$ cat src/rtl/mem_arbiter.sv
// ---------------------------------------------------------------------------
// mem_arbiter
//   Shares the single main-memory port between the icache miss path and the
//   dcache miss/writeback path. Block transfers are serialised and the read
//   block is routed back to whichever cache owned the transfer.
//
//   Optional feature macro: MEM_ARB_RR_EN
//     defined   -> round-robin arbitration on a tie (last_grant register)
//     undefined -> fixed priority, dcache beats icache
//
// Ports
//   clk, reset       clock / synchronous active-high reset
//   i_read           icache block read request
//   i_address        icache block address
//   i_readdata       block returned to icache (held until next icache read)
//   i_busywait       icache stall
//   d_read, d_write  dcache block read / writeback request
//   d_address        dcache block address
//   d_writedata      dcache writeback block
//   d_readdata       block returned to dcache (held until next dcache read)
//   d_busywait       dcache stall
//   mem_read/write   registered memory strobes
//   mem_address      registered memory block address
//   mem_writedata    registered memory write block
//   mem_readdata     memory read block
//   mem_busywait     memory busy
//   arb_owner        00 none, 01 icache, 10 dcache
// ---------------------------------------------------------------------------
module mem_arbiter #(
    parameter int ADDR_W  = 28,
    parameter int BLOCK_W = 128
) (
    input  logic               clk,
    input  logic               reset,
    input  logic               i_read,
    input  logic [ADDR_W-1:0]  i_address,
    output logic [BLOCK_W-1:0] i_readdata,
    output logic               i_busywait,
    input  logic               d_read,
    input  logic               d_write,
    input  logic [ADDR_W-1:0]  d_address,
    input  logic [BLOCK_W-1:0] d_writedata,
    output logic [BLOCK_W-1:0] d_readdata,
    output logic               d_busywait,
    output logic               mem_read,
    output logic               mem_write,
    output logic [ADDR_W-1:0]  mem_address,
    output logic [BLOCK_W-1:0] mem_writedata,
    input  logic [BLOCK_W-1:0] mem_readdata,
    input  logic               mem_busywait,
    output logic [1:0]         arb_owner
);

    typedef enum logic [1:0] {
        IDLE    = 2'd0,
        GRANT_I = 2'd1,
        GRANT_D = 2'd2,
        RELEASE = 2'd3
    } state_t;

    localparam logic [1:0] OWN_NONE = 2'b00;
    localparam logic [1:0] OWN_I    = 2'b01;
    localparam logic [1:0] OWN_D    = 2'b10;

    state_t state;
    logic   i_req;
    logic   d_req;
    logic   grant_i;
    logic   grant_d;

`ifdef MEM_ARB_RR_EN
    logic   last_grant;   // 0 = icache, 1 = dcache
`endif

    always_comb begin
        i_req = i_read;
        d_req = d_read | d_write;
`ifdef MEM_ARB_RR_EN
        // On a tie, the side that did not win last time goes first.
        grant_d = d_req & (~i_req | ~last_grant);
`else
        grant_d = d_req;
`endif
        grant_i = i_req & ~grant_d;
        // Only the owner, and only in RELEASE, sees its stall drop.
        i_busywait = i_req & ~((state == RELEASE) && (arb_owner == OWN_I));
        d_busywait = d_req & ~((state == RELEASE) && (arb_owner == OWN_D));
    end

    always_ff @(posedge clk) begin
        if (reset) begin
            state         <= IDLE;
            mem_read      <= 1'b0;
            mem_write     <= 1'b0;
            mem_address   <= '0;
            mem_writedata <= '0;
            i_readdata    <= '0;
            d_readdata    <= '0;
            arb_owner     <= OWN_NONE;
`ifdef MEM_ARB_RR_EN
            last_grant    <= 1'b0;
`endif
        end else begin
            case (state)
                IDLE: begin
                    if (grant_d) begin
                        state         <= GRANT_D;
                        arb_owner     <= OWN_D;
                        mem_address   <= d_address;
                        // read+write together is treated as a writeback
                        mem_write     <= d_write;
                        mem_read      <= ~d_write;
                        mem_writedata <= d_writedata;
`ifdef MEM_ARB_RR_EN
                        last_grant    <= 1'b1;
`endif
                    end else if (grant_i) begin
                        state       <= GRANT_I;
                        arb_owner   <= OWN_I;
                        mem_address <= i_address;
                        mem_read    <= 1'b1;
                        mem_write   <= 1'b0;
`ifdef MEM_ARB_RR_EN
                        last_grant  <= 1'b0;
`endif
                    end
                end
                GRANT_I, GRANT_D: begin
                    if (!mem_busywait) begin
                        mem_read  <= 1'b0;
                        mem_write <= 1'b0;
                        if (mem_read) begin
                            if (state == GRANT_I)
                                i_readdata <= mem_readdata;
                            else
                                d_readdata <= mem_readdata;
                        end
                        state <= RELEASE;
                    end
                end
                RELEASE: begin
                    state     <= IDLE;
                    arb_owner <= OWN_NONE;
                end
                default: begin
                    state     <= IDLE;
                    arb_owner <= OWN_NONE;
                end
            endcase
        end
    end

endmodule

$ cat config.mk
export PLATFORM = ihp-sg13g2
export DESIGN_NAME = mem_arbiter
export DESIGN_NICKNAME = d
export VERILOG_FILES = /design/src/rtl/mem_arbiter.sv
export SDC_FILE = /design/constraint.sdc
export NUM_CORES = 1
export LEC_CHECK = 0
export BUFFER_PORTS_ARGS = -buffer_cell sg13g2_buf_2
export CAP_MARGIN = 20
export CORE_ASPECT_RATIO = 2
export CORE_MARGIN = 22
export CORE_UTILIZATION = 35
export DETAILED_ROUTE_END_ITERATION = 8
export GPL_TIMING_DRIVEN = 0
export SYNTH_ARGS = -nofsm -noshare
export SYNTH_HDL_FRONTEND = slang
export SYNTH_SLANG_ARGS = --single-unit
$ cat constraint.sdc
create_clock -name clk -period 0.95 [get_ports clk]
set_input_delay 0.095 -clock clk [delete_from_list [all_inputs] [get_ports clk]]
set_output_delay 0.095 -clock clk [all_outputs]
set_load 0.02 [all_outputs]
==> key figures, run 1 <==
Run status
  – Status: complete, but fails checks
  – Failing checks: setup timing

Pwr
  – Comb pwr share: 14.1%
  – Pwr dens: 777 nW/um^2
  – Internal: 38300 uW
  – Switch share: 19.0%
  – Peak VDD IR: 37.9 mV
  – Sequential Power Share: 52.9%
  – P_sw: 9010 uW
  – Clock power frac: 33.1%
  – P_leak: 3.04 uW

Worst setup path
  – Cell family with most CP delay: buffers and inverters
  – Max stage delay on crit path: 0.20 ns
  – Crit path kind: reg -> reg
  – Worst-path cell with the longest stage delay: dfrbpq_2
  – R2R depth: 12
  – Crit start category: register
  – CP endpoint: mem_writedata[41]$_SDFFE_PP0P_
  – Crit path cell chain: buf_16, nor2_2, and2_1, buf_8, buf_16, buf_16, buf_8, buf_16, buf_16, buf_16, nand2_2, a21oi_2
  – Reg-to-Reg End: mem_writedata[41]$_SDFFE_PP0P_
  – Crit end category: register
  – Worst setup path start: state[0]$_SDFFE_PP0P_
  – Levels on crit path: 12
  – R2r setup slk: -0.29 ns
  – WP data arrival: 1.40 ns
  – Reg2Reg Launch Point: state[0]$_SDFFE_PP0P_
  – WP data required: 1.11 ns
  – CP max FO: 8
  – Crit-path most repeated cell: buf_16
  – CP Buf/Inv Count: 8

Global routing
  – Total congestion overflow: 0
  – Vias in the first global route: 19500
  – Pin count of the biggest net entering global routing: 9
  – Initial antenna violation count: 1
  – First-pass GRT wire length: 174 mm
  – Total GRT Usage: 12.4%

Layout
  – Reg area: 20500 sq um
  – Layout area overhead: 76.2%
  – Final nets: 3902
  – Number of diodes: 0
  – Fillers: 4392
  – Finished Cell Area: 60900 sq um
  – Share of cells above drive strength 1: 50.0%
  – Multi-input gate area: 13700 sq um

Logic synthesis
  – Seq cells post-synth: 418
  – Largest cells by area after synthesis: dfrbpq_1 59%, nand2_1 14%, a21oi_1 7.4%
  – Synth Warn #: 1
  – Mapped Area: 34600 sq um
  – Synth Instances: 1876
  – Mean instance size in the synthesized netlist: 18.4 sq um
  – Area leader, netlist: dfrbpq_1
  – Ys flop type: dfrbpq_1
  – Register area share after synthesis: 59.3%
  – Unique masters post-synth: 26
  – Share of the synthesized area in the top cell type: 59.3%

STA
  – F_max: 0.809 GHz
  – Tmin final: 1.24 ns
  – Worst slew pin tran: 0.346 ns
  – Max-slew headroom at the worst pin: 86.2%
  – Final period utilization: 130%
  – Final Max Tran Viols: 0
  – Max-fanout violation count: 0
  – Clock skew: 0.00688 ns
  – RSZ-0062 raised after global routing: true
  – Final Hold Fails: 0
  – Setup violations, final: 412
  – Worst setup margin: -0.286 ns

Die
  – Placeable Area: 98100 sq um
  – DIE HEIGHT: 488 um
  – Die area: 130000 sq um
  – Site Rows: 117
  – Initial Util: 35.2%
  – Die width: 266 um
  – # IOs: 736
  – Tap Count: 0

Routing
  – Initial drt markers: 1439
  – # DRC: 0
  – DR vias: 20200
  – TritonRoute pass-1 iters: 5
  – ANT nets after route: 0
  – WL final: 135 mm
  – Vias per inst: 5.62
  – Average wire per standard cell: 37.8 um

Clock network
  – CTS Buffer Depth: 3
  – Worst-Skew Late Latency: 0.30 ns
  – Sink Count: 418
  – Root Buffer: buf_16
  – CTS tree: done
  – Reg clk slew, reported paths: 0.03 ns
  – CTS buffer count: 62
  – H-tree lvl count: 3

Place
  – Placement Setup Slack: -1.39 ns
  – Placement-stage cell area: 45300 sq um
  – HPWL after detailed placement: 101 mm
  – GPL Wtd Cong: 0.697
  – PortBufs: 735

Min path
  – HP Class: in -> reg

Job
  – Max cap viols: 0
## metrics by stage
| stage | setup TNS, ns | hold slack (ns) | util, % | cells | total power, uW |
|---|---|---|---|---|---|
| final | -77.56 | 0.0731 | 62.1 | 3586 | 47300 |
| after global routing | -107.22 | 0.0242 | 62.1 | 3586 | 48400 |
| after global placement | -71.12 | 0.266 | 45.1 | 3028 | 29100 |
| after detailed placement | -364.14 | 0.268 | 46.2 | 3169 | 29400 |
| after floorplan | -1.82 | 0.194 | - | 2293 | 27300 |
| after CTS | -100.52 | 0.0240 | 57.3 | 3524 | 46500 |
## power groups by stage
stage                     clock, uW  combinational [uW]  sequential (uW)
after floorplan                   0                1840            25500
after global placement            0                3920            25100
after detailed placement          0                4220            25200
after CTS                     15700                5860            25000
after global routing          16300                7020            25100
final                         15600                6670            25000
## placed cells by master, fill, tap and decap left out
cell / synthesis / final
buf_16: 14 / 212
a21oi_2: 109 / 287
nand2b_2: 0 / 1
a22oi_1: 1 / 1
and2_2: 0 / 1
mux2_1: 28 / 28
buf_8: 34 / 73
and2_1: 5 / 4
nor3_1: 1 / 1
nand2_1: 662 / 352
o21ai_1: 33 / 33
nor2b_2: 0 / 1
nor2_1: 61 / 57
or2_1: 2 / 2
dfrbpq_1: 418 / 416
nor2_2: 1 / 5
and3_2: 0 / 2
buf_4: 34 / 26
nor2b_1: 3 / 2
inv_1: 3 / 3
buf_1: 42 / 109
a21oi_1: 281 / 103
nand4_1: 1 / 1
tiehi: 1 / 418
dfrbpq_2: 0 / 2
nand3_1: 4 / 4
nand2_2: 110 / 420
buf_2: 23 / 762
dlygate4sd3_1: 0 / 258
a21o_1: 2 / 2
## routing by layer
layer,global-route usage (%),vias to the layer above,routed length [um]
Metal1,-,9461,-
Metal2,31.2,9677,69200
Metal3,18.5,994,56400
Metal4,1.29,20,9620
Metal5,0,-,146
## layout make-up
class	count	share of cell area, %
Multi-Input combinational cell	1307	22.5
Sequential cell	418	33.6
Inverter	3	0.0268
Timing Repair Buffer	1246	28.8
Tie cell	418	4.98
Buffer	128	5.14
Clock buffer	66	4.92
## tightest hold or removal path, cell delays in order
cell,delay (ns)
buf_2,0.06
inv_1,0.07
nand4_1,0.06
o21ai_1,0.04
## worst min path at each step
| stage | from | to | slack [ns] | cells after the start |
|---|---|---|---|---|
| after floorplan | d_writedata[118] | mem_writedata[118]$_SDFFE_PP0P_ | 0.19 | 2 |
| after global placement | d_writedata[126] | mem_writedata[126]$_SDFFE_PP0P_ | 0.27 | 3 |
| after detailed placement | d_writedata[119] | mem_writedata[119]$_SDFFE_PP0P_ | 0.27 | 3 |
| after CTS | d_address[20] | mem_address[20]$_SDFFE_PP0P_ | 0.02 | 4 |
| after global routing | d_address[23] | mem_address[23]$_SDFFE_PP0P_ | 0.02 | 4 |
| final | reset | mem_read$_SDFFE_PP0P_ | 0.07 | 4 |
## timing repair
action,CTS,global route
setup endpoints to repair,416,416
resized for setup,466,573
hold buffers,258,0
setup buffers,36,80
endpoints found under the hold margin,387,0
pin swaps,100,179
## cells by family (layout without fill, tap and decap cells)
logic type	after synthesis	after routing	synth area share, %
AND/OR/NAND/NOR	853	853	19.2
multiplexers	28	28	1.47
AO/OA/AOI/OAI	426	426	12.9
buffers and inverters	150	1443	7.12
other	1	418	0.0210
flip-flops	418	418	59.3
## state kept, by name, indices dropped and copies added, names as in the netlist
signal,flops
state,2
d_readdata,128
mem_address,28
mem_read,1
arb_owner,2
mem_writedata,128
mem_write,1
i_readdata,128
## synth_stat cells (5+ instances only)
cell and count:
a21oi_2 109, dfrbpq_1 418, a21oi_1 281, mux2_1 28, buf_2 23, buf_4 34
buf_8 34, o21ai_1 33, buf_16 14, buf_1 42, nor2_1 61, nand2_2 110
and2_1 5, nand2_1 662
Power figures use the tool's default switching activity.
==> run 2: changes to the inputs <==
--- a/config.mk
+++ b/config.mk
@@ -8,10 +8,12 @@
 export BUFFER_PORTS_ARGS = -buffer_cell sg13g2_buf_2
 export CAP_MARGIN = 20
 export CORE_ASPECT_RATIO = 2
-export CORE_MARGIN = 22
+export CORE_MARGIN = 20
 export CORE_UTILIZATION = 35
 export DETAILED_ROUTE_END_ITERATION = 8
 export GPL_TIMING_DRIVEN = 0
+export SETUP_SLACK_MARGIN = 0.2
 export SYNTH_ARGS = -nofsm -noshare
 export SYNTH_HDL_FRONTEND = slang
 export SYNTH_SLANG_ARGS = --single-unit
+export TNS_END_PERCENT = 1
==> run 2 against run 1 <==
  * The flow still finishes with violations (setup timing)
  * Power up 0.23%
  * Sequential share of layout area grew 1.6 points
  * Count of clock-buffer cells in the layout stayed put
  * Fmax fell by 6.9%
  * Non-clock buffer count fell by 71
  * Critical endpoint is now i_readdata[14]$_SDFFE_PP0P_
  * Largest cell class is now flip-flops and latches
==> key figures, run 2 (synthesized netlist as in run 1, its figures left out) <==
Run status
  – Status: complete, but fails checks
  – Failing checks: setup timing

Clock network
  – CTS buffer count: 62
  – Reg clk slew, reported paths: 0.03 ns
  – CTS Buffer Depth: 3
  – Sink Count: 418
  – Root Buffer: buf_16
  – CTS tree: done
  – Worst-Skew Late Latency: 0.29 ns
  – H-tree lvl count: 3

Pwr
  – P_leak: 3.08 uW
  – Pwr dens: 800 nW/um^2
  – Clock power frac: 33.0%
  – PnR Total Power: 47400 uW
  – Sequential Power Share: 53.3%
  – Comb pwr share: 13.7%
  – Internal: 38600 uW
  – P_sw: 8890 uW
  – Switch share: 18.7%
  – Peak VDD IR: 28.1 mV

Worst setup path
  – Crit path kind: reg -> reg
  – Max stage delay on crit path: 0.21 ns
  – Worst setup path start: state[0]$_SDFFE_PP0P_
  – Crit path cell chain: buf_16, buf_16, and3_2, buf_8, buf_8, buf_16, buf_8, buf_4, nand2_1, a21oi_1
  – Levels on crit path: 10
  – R2r setup slk: -0.38 ns
  – Reg2Reg Launch Point: state[0]$_SDFFE_PP0P_
  – WP data arrival: 1.46 ns
  – CP Buf/Inv Count: 7
  – Crit end category: register
  – Reg-to-Reg End: i_readdata[14]$_SDFFE_PP0P_
  – R2R depth: 10
  – Cell family with most CP delay: buffers and inverters
  – Crit start category: register
  – CP max FO: 8
  – WP data required: 1.09 ns
  – Worst-path cell with the longest stage delay: dfrbpq_2
  – CP endpoint: i_readdata[14]$_SDFFE_PP0P_

Layout
  – Multi-input gate area: 11800 sq um
  – Finished Layout Cells: 3516
  – Finished Cell Area: 59300 sq um
  – Fillers: 4519
  – Commonest non-fill, non-tap cell in the layout: nand2_1
  – Commonest non-fill, non-tap cells in the layout: 637 x nand2_1, 467 x buf_2, 418 x tiehi, 348 x buf_8, 266 x a21oi_1
  – Share of cells above drive strength 1: 43.1%
  – Biggest regs: d_readdata: 128 flops, i_readdata: 128 flops, mem_writedata: 128 flops
  – Layout area overhead: 71.6%
  – Reg area: 20900 sq um
  – Final nets: 3831

Routing
  – Initial drt markers: 1344
  – WL final: 130 mm
  – DR vias: 19900
  – Average wire per standard cell: 37.0 um
  – # DRC: 0
  – TritonRoute pass-1 iters: 5
  – Vias per inst: 5.65
  – ANT nets after route: 0

Place
  – HPWL after detailed placement: 99.1 mm
  – PortBufs: 735
  – Placement-stage cell area: 45300 sq um
  – GPL Wtd Cong: 0.707
  – Cell count after placement: 3169

STA
  – Max-fanout violation count: 0
  – Clock skew: 0.00929 ns
  – Tmin final: 1.33 ns
  – Final period utilization: 140%
  – Worst setup margin: -0.378 ns
  – Final Max Tran Viols: 0
  – Setup violations, final: 415
  – Max-slew headroom at the worst pin: 87.3%
  – RSZ-0062 raised after global routing: true
  – F_max: 0.753 GHz
  – Final Hold Fails: 0
  – Worst slew pin tran: 0.318 ns

Global routing
  – Pin count of the biggest net entering global routing: 9
  – Initial antenna violation count: 1
  – Total GRT Usage: 12.5%
  – First-pass GRT wire length: 173 mm
  – Vias in the first global route: 19200
  – Total congestion overflow: 0

Die
  – Die width: 262 um
  – Placeable Area: 97200 sq um
  – Die area: 127000 sq um
  – DIE HEIGHT: 484 um
  – Site Rows: 116
  – Initial Util: 35.5%
  – Tap Count: 0
  – # IOs: 736

Min path
  – HP Class: in -> reg

Job
  – Max cap viols: 0
run 2: what timing repair did:
action	4_1_cts	5_1_grt
hold buffers	256	1
resized for setup	637	373
setup buffers	17	6
setup endpoints to repair	648	822
pin swaps	31	15
endpoints found under the hold margin	387	1
run 2: layer usage:
| layer | share of wire (%) | vias up | wire length, um | GRT usage, % |
|---|---|---|---|---|
| Metal4 | 6.0 | 18 | 7810 | 1.13 |
| Metal5 | 0.048 | - | 63 | 0 |
| Metal2 | 52 | 9596 | 68100 | 31.9 |
| Metal3 | 42 | 913 | 54300 | 18.4 |
| Metal1 | - | 9335 | - | - |
run 2: power by group through the flow:
stage	Combinational (uW)	Clock (uW)	Sequential, uW
global placement	3900	0	25100
detailed placement	4200	0	25200
floorplan	1840	0	25500
global route	6840	16300	25300
finish	6510	15600	25300
CTS	5870	15600	25200
run 2: worst min-delay path, delay by kind of cell:
| kind | cells | cell delay, ns |
|---|---|---|
| AOI/OAI and AO/OA | 1 | 0.05 |
| and+or+nand+nor | 2 | 0.09 |
| buffers and inverters | 1 | 0.08 |
run 2: how the worst min path moves through the flow:
| stage | from | endpoint | slack, ns | depth (start not counted) |
|---|---|---|---|---|
| floorplan | d_writedata[118] | mem_writedata[118]$_SDFFE_PP0P_ | 0.19 | 2 |
| global placement | d_writedata[125] | mem_writedata[125]$_SDFFE_PP0P_ | 0.27 | 3 |
| detailed placement | d_writedata[125] | mem_writedata[125]$_SDFFE_PP0P_ | 0.27 | 3 |
| CTS | d_writedata[95] | mem_writedata[95]$_SDFFE_PP0P_ | -0.07 | 3 |
| global route | mem_busywait | state[1]$_SDFFE_PP0P_ | 0.02 | 4 |
| finish | mem_busywait | state[1]$_SDFFE_PP0P_ | 0.06 | 4 |
run 2: metrics by stage:
stage	worst slack (ns)	hold slack (ns)	utilization (%)	setup TNS [ns]
4_1_cts	-0.342	-0.0710	58.3	-109.06
3_5_place_dp	-1.37	0.268	46.6	-369.32
3_3_place_gp	-0.353	0.267	45.5	-73.64
5_1_grt	-0.467	0.0191	61.0	-141.35
6_report	-0.378	0.0621	61.0	-105.08
2_1_floorplan	-0.0183	0.194	-	-1.82
run 2: area by class of cell:
type                            count  share of cell area (%)
Timing Repair Buffer             1156                    30.0
Tie cell                          418                    5.12
Clock buffer                       66                    5.05
Antenna cell                        1                 0.00918
Sequential cell                   418                    35.2
Buffer                            147                    4.65
Inverter                            3                  0.0275
Multi-Input combinational cell   1307                    19.9
==> run 3: changes to the inputs <==
--- a/config.mk
+++ b/config.mk
@@ -13,6 +13,7 @@
 export DETAILED_ROUTE_END_ITERATION = 8
 export GPL_TIMING_DRIVEN = 0
 export SETUP_SLACK_MARGIN = 0.2
+export SKIP_CTS_REPAIR_TIMING = 1
 export SYNTH_ARGS = -nofsm -noshare
 export SYNTH_HDL_FRONTEND = slang
 export SYNTH_SLANG_ARGS = --single-unit
==> run 3 against run 2 <==
  * The run ends with hold timing, setup timing unresolved
  * Core utilization fell by 3.4 points
  * Fmax is 0.72% higher
  * Global-route usage shrank 1.1 points
  * Power down 1.9%
  * Routed wire length down 5.0%
  * Combinational power shrank 9.7%
  * Clock skew down 0.0012 ns
  * Cell count shrank 0.40%
  * Largest power group unchanged
==> key figures, run 3 (synthesized netlist as in run 1, its figures left out) <==
Run status
  – Status: complete, but fails checks
  – Failing checks: hold timing, setup timing

STA
  – Max-slew headroom at the worst pin: 87.7%
  – Worst setup margin: -0.368 ns
  – Tmin final: 1.32 ns
  – RSZ-0062 raised after global routing: true
  – WHS: -0.0156 ns
  – Worst slew pin tran: 0.307 ns
  – Setup violations, final: 413
  – Final Max Tran Viols: 0
  – Max-fanout violation count: 0
  – Final period utilization: 139%
  – Final Hold Fails: 1
  – Clock skew: 0.00806 ns
  – F_max: 0.759 GHz
  – Final setup TNS: -103.17 ns

Worst setup path
  – Crit start category: register
  – Crit-path most repeated cell: buf_16
  – Crit path cell chain: buf_16, buf_16, nor2_2, and2_1, buf_8, buf_16, buf_16, buf_16, buf_16, nand2_2, a21oi_2
  – Max stage delay on crit path: 0.21 ns
  – R2r setup slk: -0.37 ns
  – Worst-path cell with the longest stage delay: dfrbpq_2
  – WP data required: 1.11 ns
  – CP max FO: 8
  – Crit end category: register
  – Crit path kind: reg -> reg
  – WP data arrival: 1.48 ns

Place
  – Cell count after placement: 3169
  – Placement Setup Slack: -1.37 ns
  – HPWL after detailed placement: 99.1 mm
  – GPL Wtd Cong: 0.707
  – PortBufs: 735
  – Placement-stage cell area: 45300 sq um

Die
  – Die width: 262 um
  – # IOs: 736
  – Site Rows: 116
  – Initial Util: 35.5%
  – Placeable Area: 97200 sq um
  – Tap Count: 0
  – DIE HEIGHT: 484 um
  – Die area: 127000 sq um

Global routing
  – First-pass GRT wire length: 156 mm
  – Total GRT Usage: 11.4%
  – Pin count of the biggest net entering global routing: 9
  – Total congestion overflow: 0
  – Initial antenna violation count: 1
  – Vias in the first global route: 17300

Clock network
  – Sink Count: 418
  – Worst-Skew Late Latency: 0.29 ns
  – Reg clk slew, reported paths: 0.03 ns
  – H-tree lvl count: 3
  – CTS buffer count: 62
  – CTS Buffer Depth: 3
  – CTS tree: done
  – Root Buffer: buf_16

Routing
  – # DRC: 0
  – Initial drt markers: 1359
  – ANT nets after route: 0
  – DR vias: 19300
  – TritonRoute pass-1 iters: 5
  – WL final: 124 mm
  – Metal4 wire len: 6.54 mm
  – Metal3 Wirelength: 52.9 mm
  – Metal2 WL: 64.2 mm
  – Average wire per standard cell: 35.3 um
  – Vias per inst: 5.50

Layout
  – Biggest regs: d_readdata: 128 flops, i_readdata: 128 flops, mem_writedata: 128 flops
  – Final core utilization: 57.6%
  – Commonest non-fill, non-tap cells in the layout: 674 x buf_2, 641 x nand2_1, 418 x tiehi, 348 x dfrbpq_1
  – Fillers: 4865
  – Share of cells above drive strength 1: 38.9%
  – Finished Cell Area: 56000 sq um
  – Finished Layout Cells: 3502
  – Commonest non-fill, non-tap cell in the layout: buf_2
  – Final nets: 3816
  – Layout area overhead: 62.1%

Job
  – Max cap viols: 0

Min path
  – HP Class: in -> reg

Pwr
  – Pwr dens: 830 nW/um^2
  – Peak VDD IR: 52.8 mV
  – P_leak: 3.15 uW
[run 3: changes by cell type in the layout (fill, tap and decap cells not counted), sizes merged]
| cell | change |
|---|---|
| antennanp | +1 |
| buf | -14 |
| dlygate4sd3 | -1 |
[run 3: worst paths after layout]
| path | from | to | depth (start not counted) |
|---|---|---|---|
| worst max register to register | state[0]$_SDFFE_PP0P_ | mem_writedata[52]$_SDFFE_PP0P_ | 11 |
| worst min register to register | d_readdata[114]$_SDFFE_PP0P_ | d_readdata[114]$_SDFFE_PP0P_ | 2 |
| worst min-delay path | d_writedata[95] | mem_writedata[95]$_SDFFE_PP0P_ | 3 |
| worst max-delay path | state[0]$_SDFFE_PP0P_ | mem_writedata[52]$_SDFFE_PP0P_ | 11 |
[run 3: power by group]
part / switching [uW] / total (uW) / internal (uW)
Clock: 5440 / 15500 / 10100
Combinational: 2840 / 5880 / 3040
Sequential: 320 / 25100 / 24800
Total: 8600 / 46500 / 37900
[run 3: per-stage QoR]
| stage | power [uW] | hold slack (ns) |
|---|---|---|
| after floorplan | 27300 | 0.194 |
| after global placement | 29000 | 0.267 |
| after detailed placement | 29400 | 0.268 |
| after CTS | 44800 | -0.101 |
| after global routing | 47700 | -0.0751 |
| final | 46500 | -0.0156 |
[run 3: routing by layer]
metal | share of wire (%) | vias to the layer above | track usage (%)
Metal1 | - | 9292 | -
Metal2 | 52 | 9237 | 28.1
Metal3 | 43 | 731 | 17.9
Metal4 | 5.3 | 12 | 0.527
Metal5 | 0.034 | - | 0
[run 3: worst max-delay path, delay by kind of cell, from the launching register on]
kind / cells / cell delay, ns
AOI/OAI and AO/OA: 1 / 0.07
and+or+nand+nor: 3 / 0.33
DFF: 1 / 0.21
buffers and inverters: 7 / 0.57
[run 3: area by class of cell]
cell class                 count  area (sq um)  area share, %
inverter                       3          16.3         0.0291
timing repair buffer        1141         14900           26.6
multi-input combinational   1307         11800           21.1
antenna                        2          10.9         0.0194
tie                          418          3030           5.41
sequential                   418         20600           36.8
clock buffer                  66          2990           5.34
buffer                       147          2610           4.66
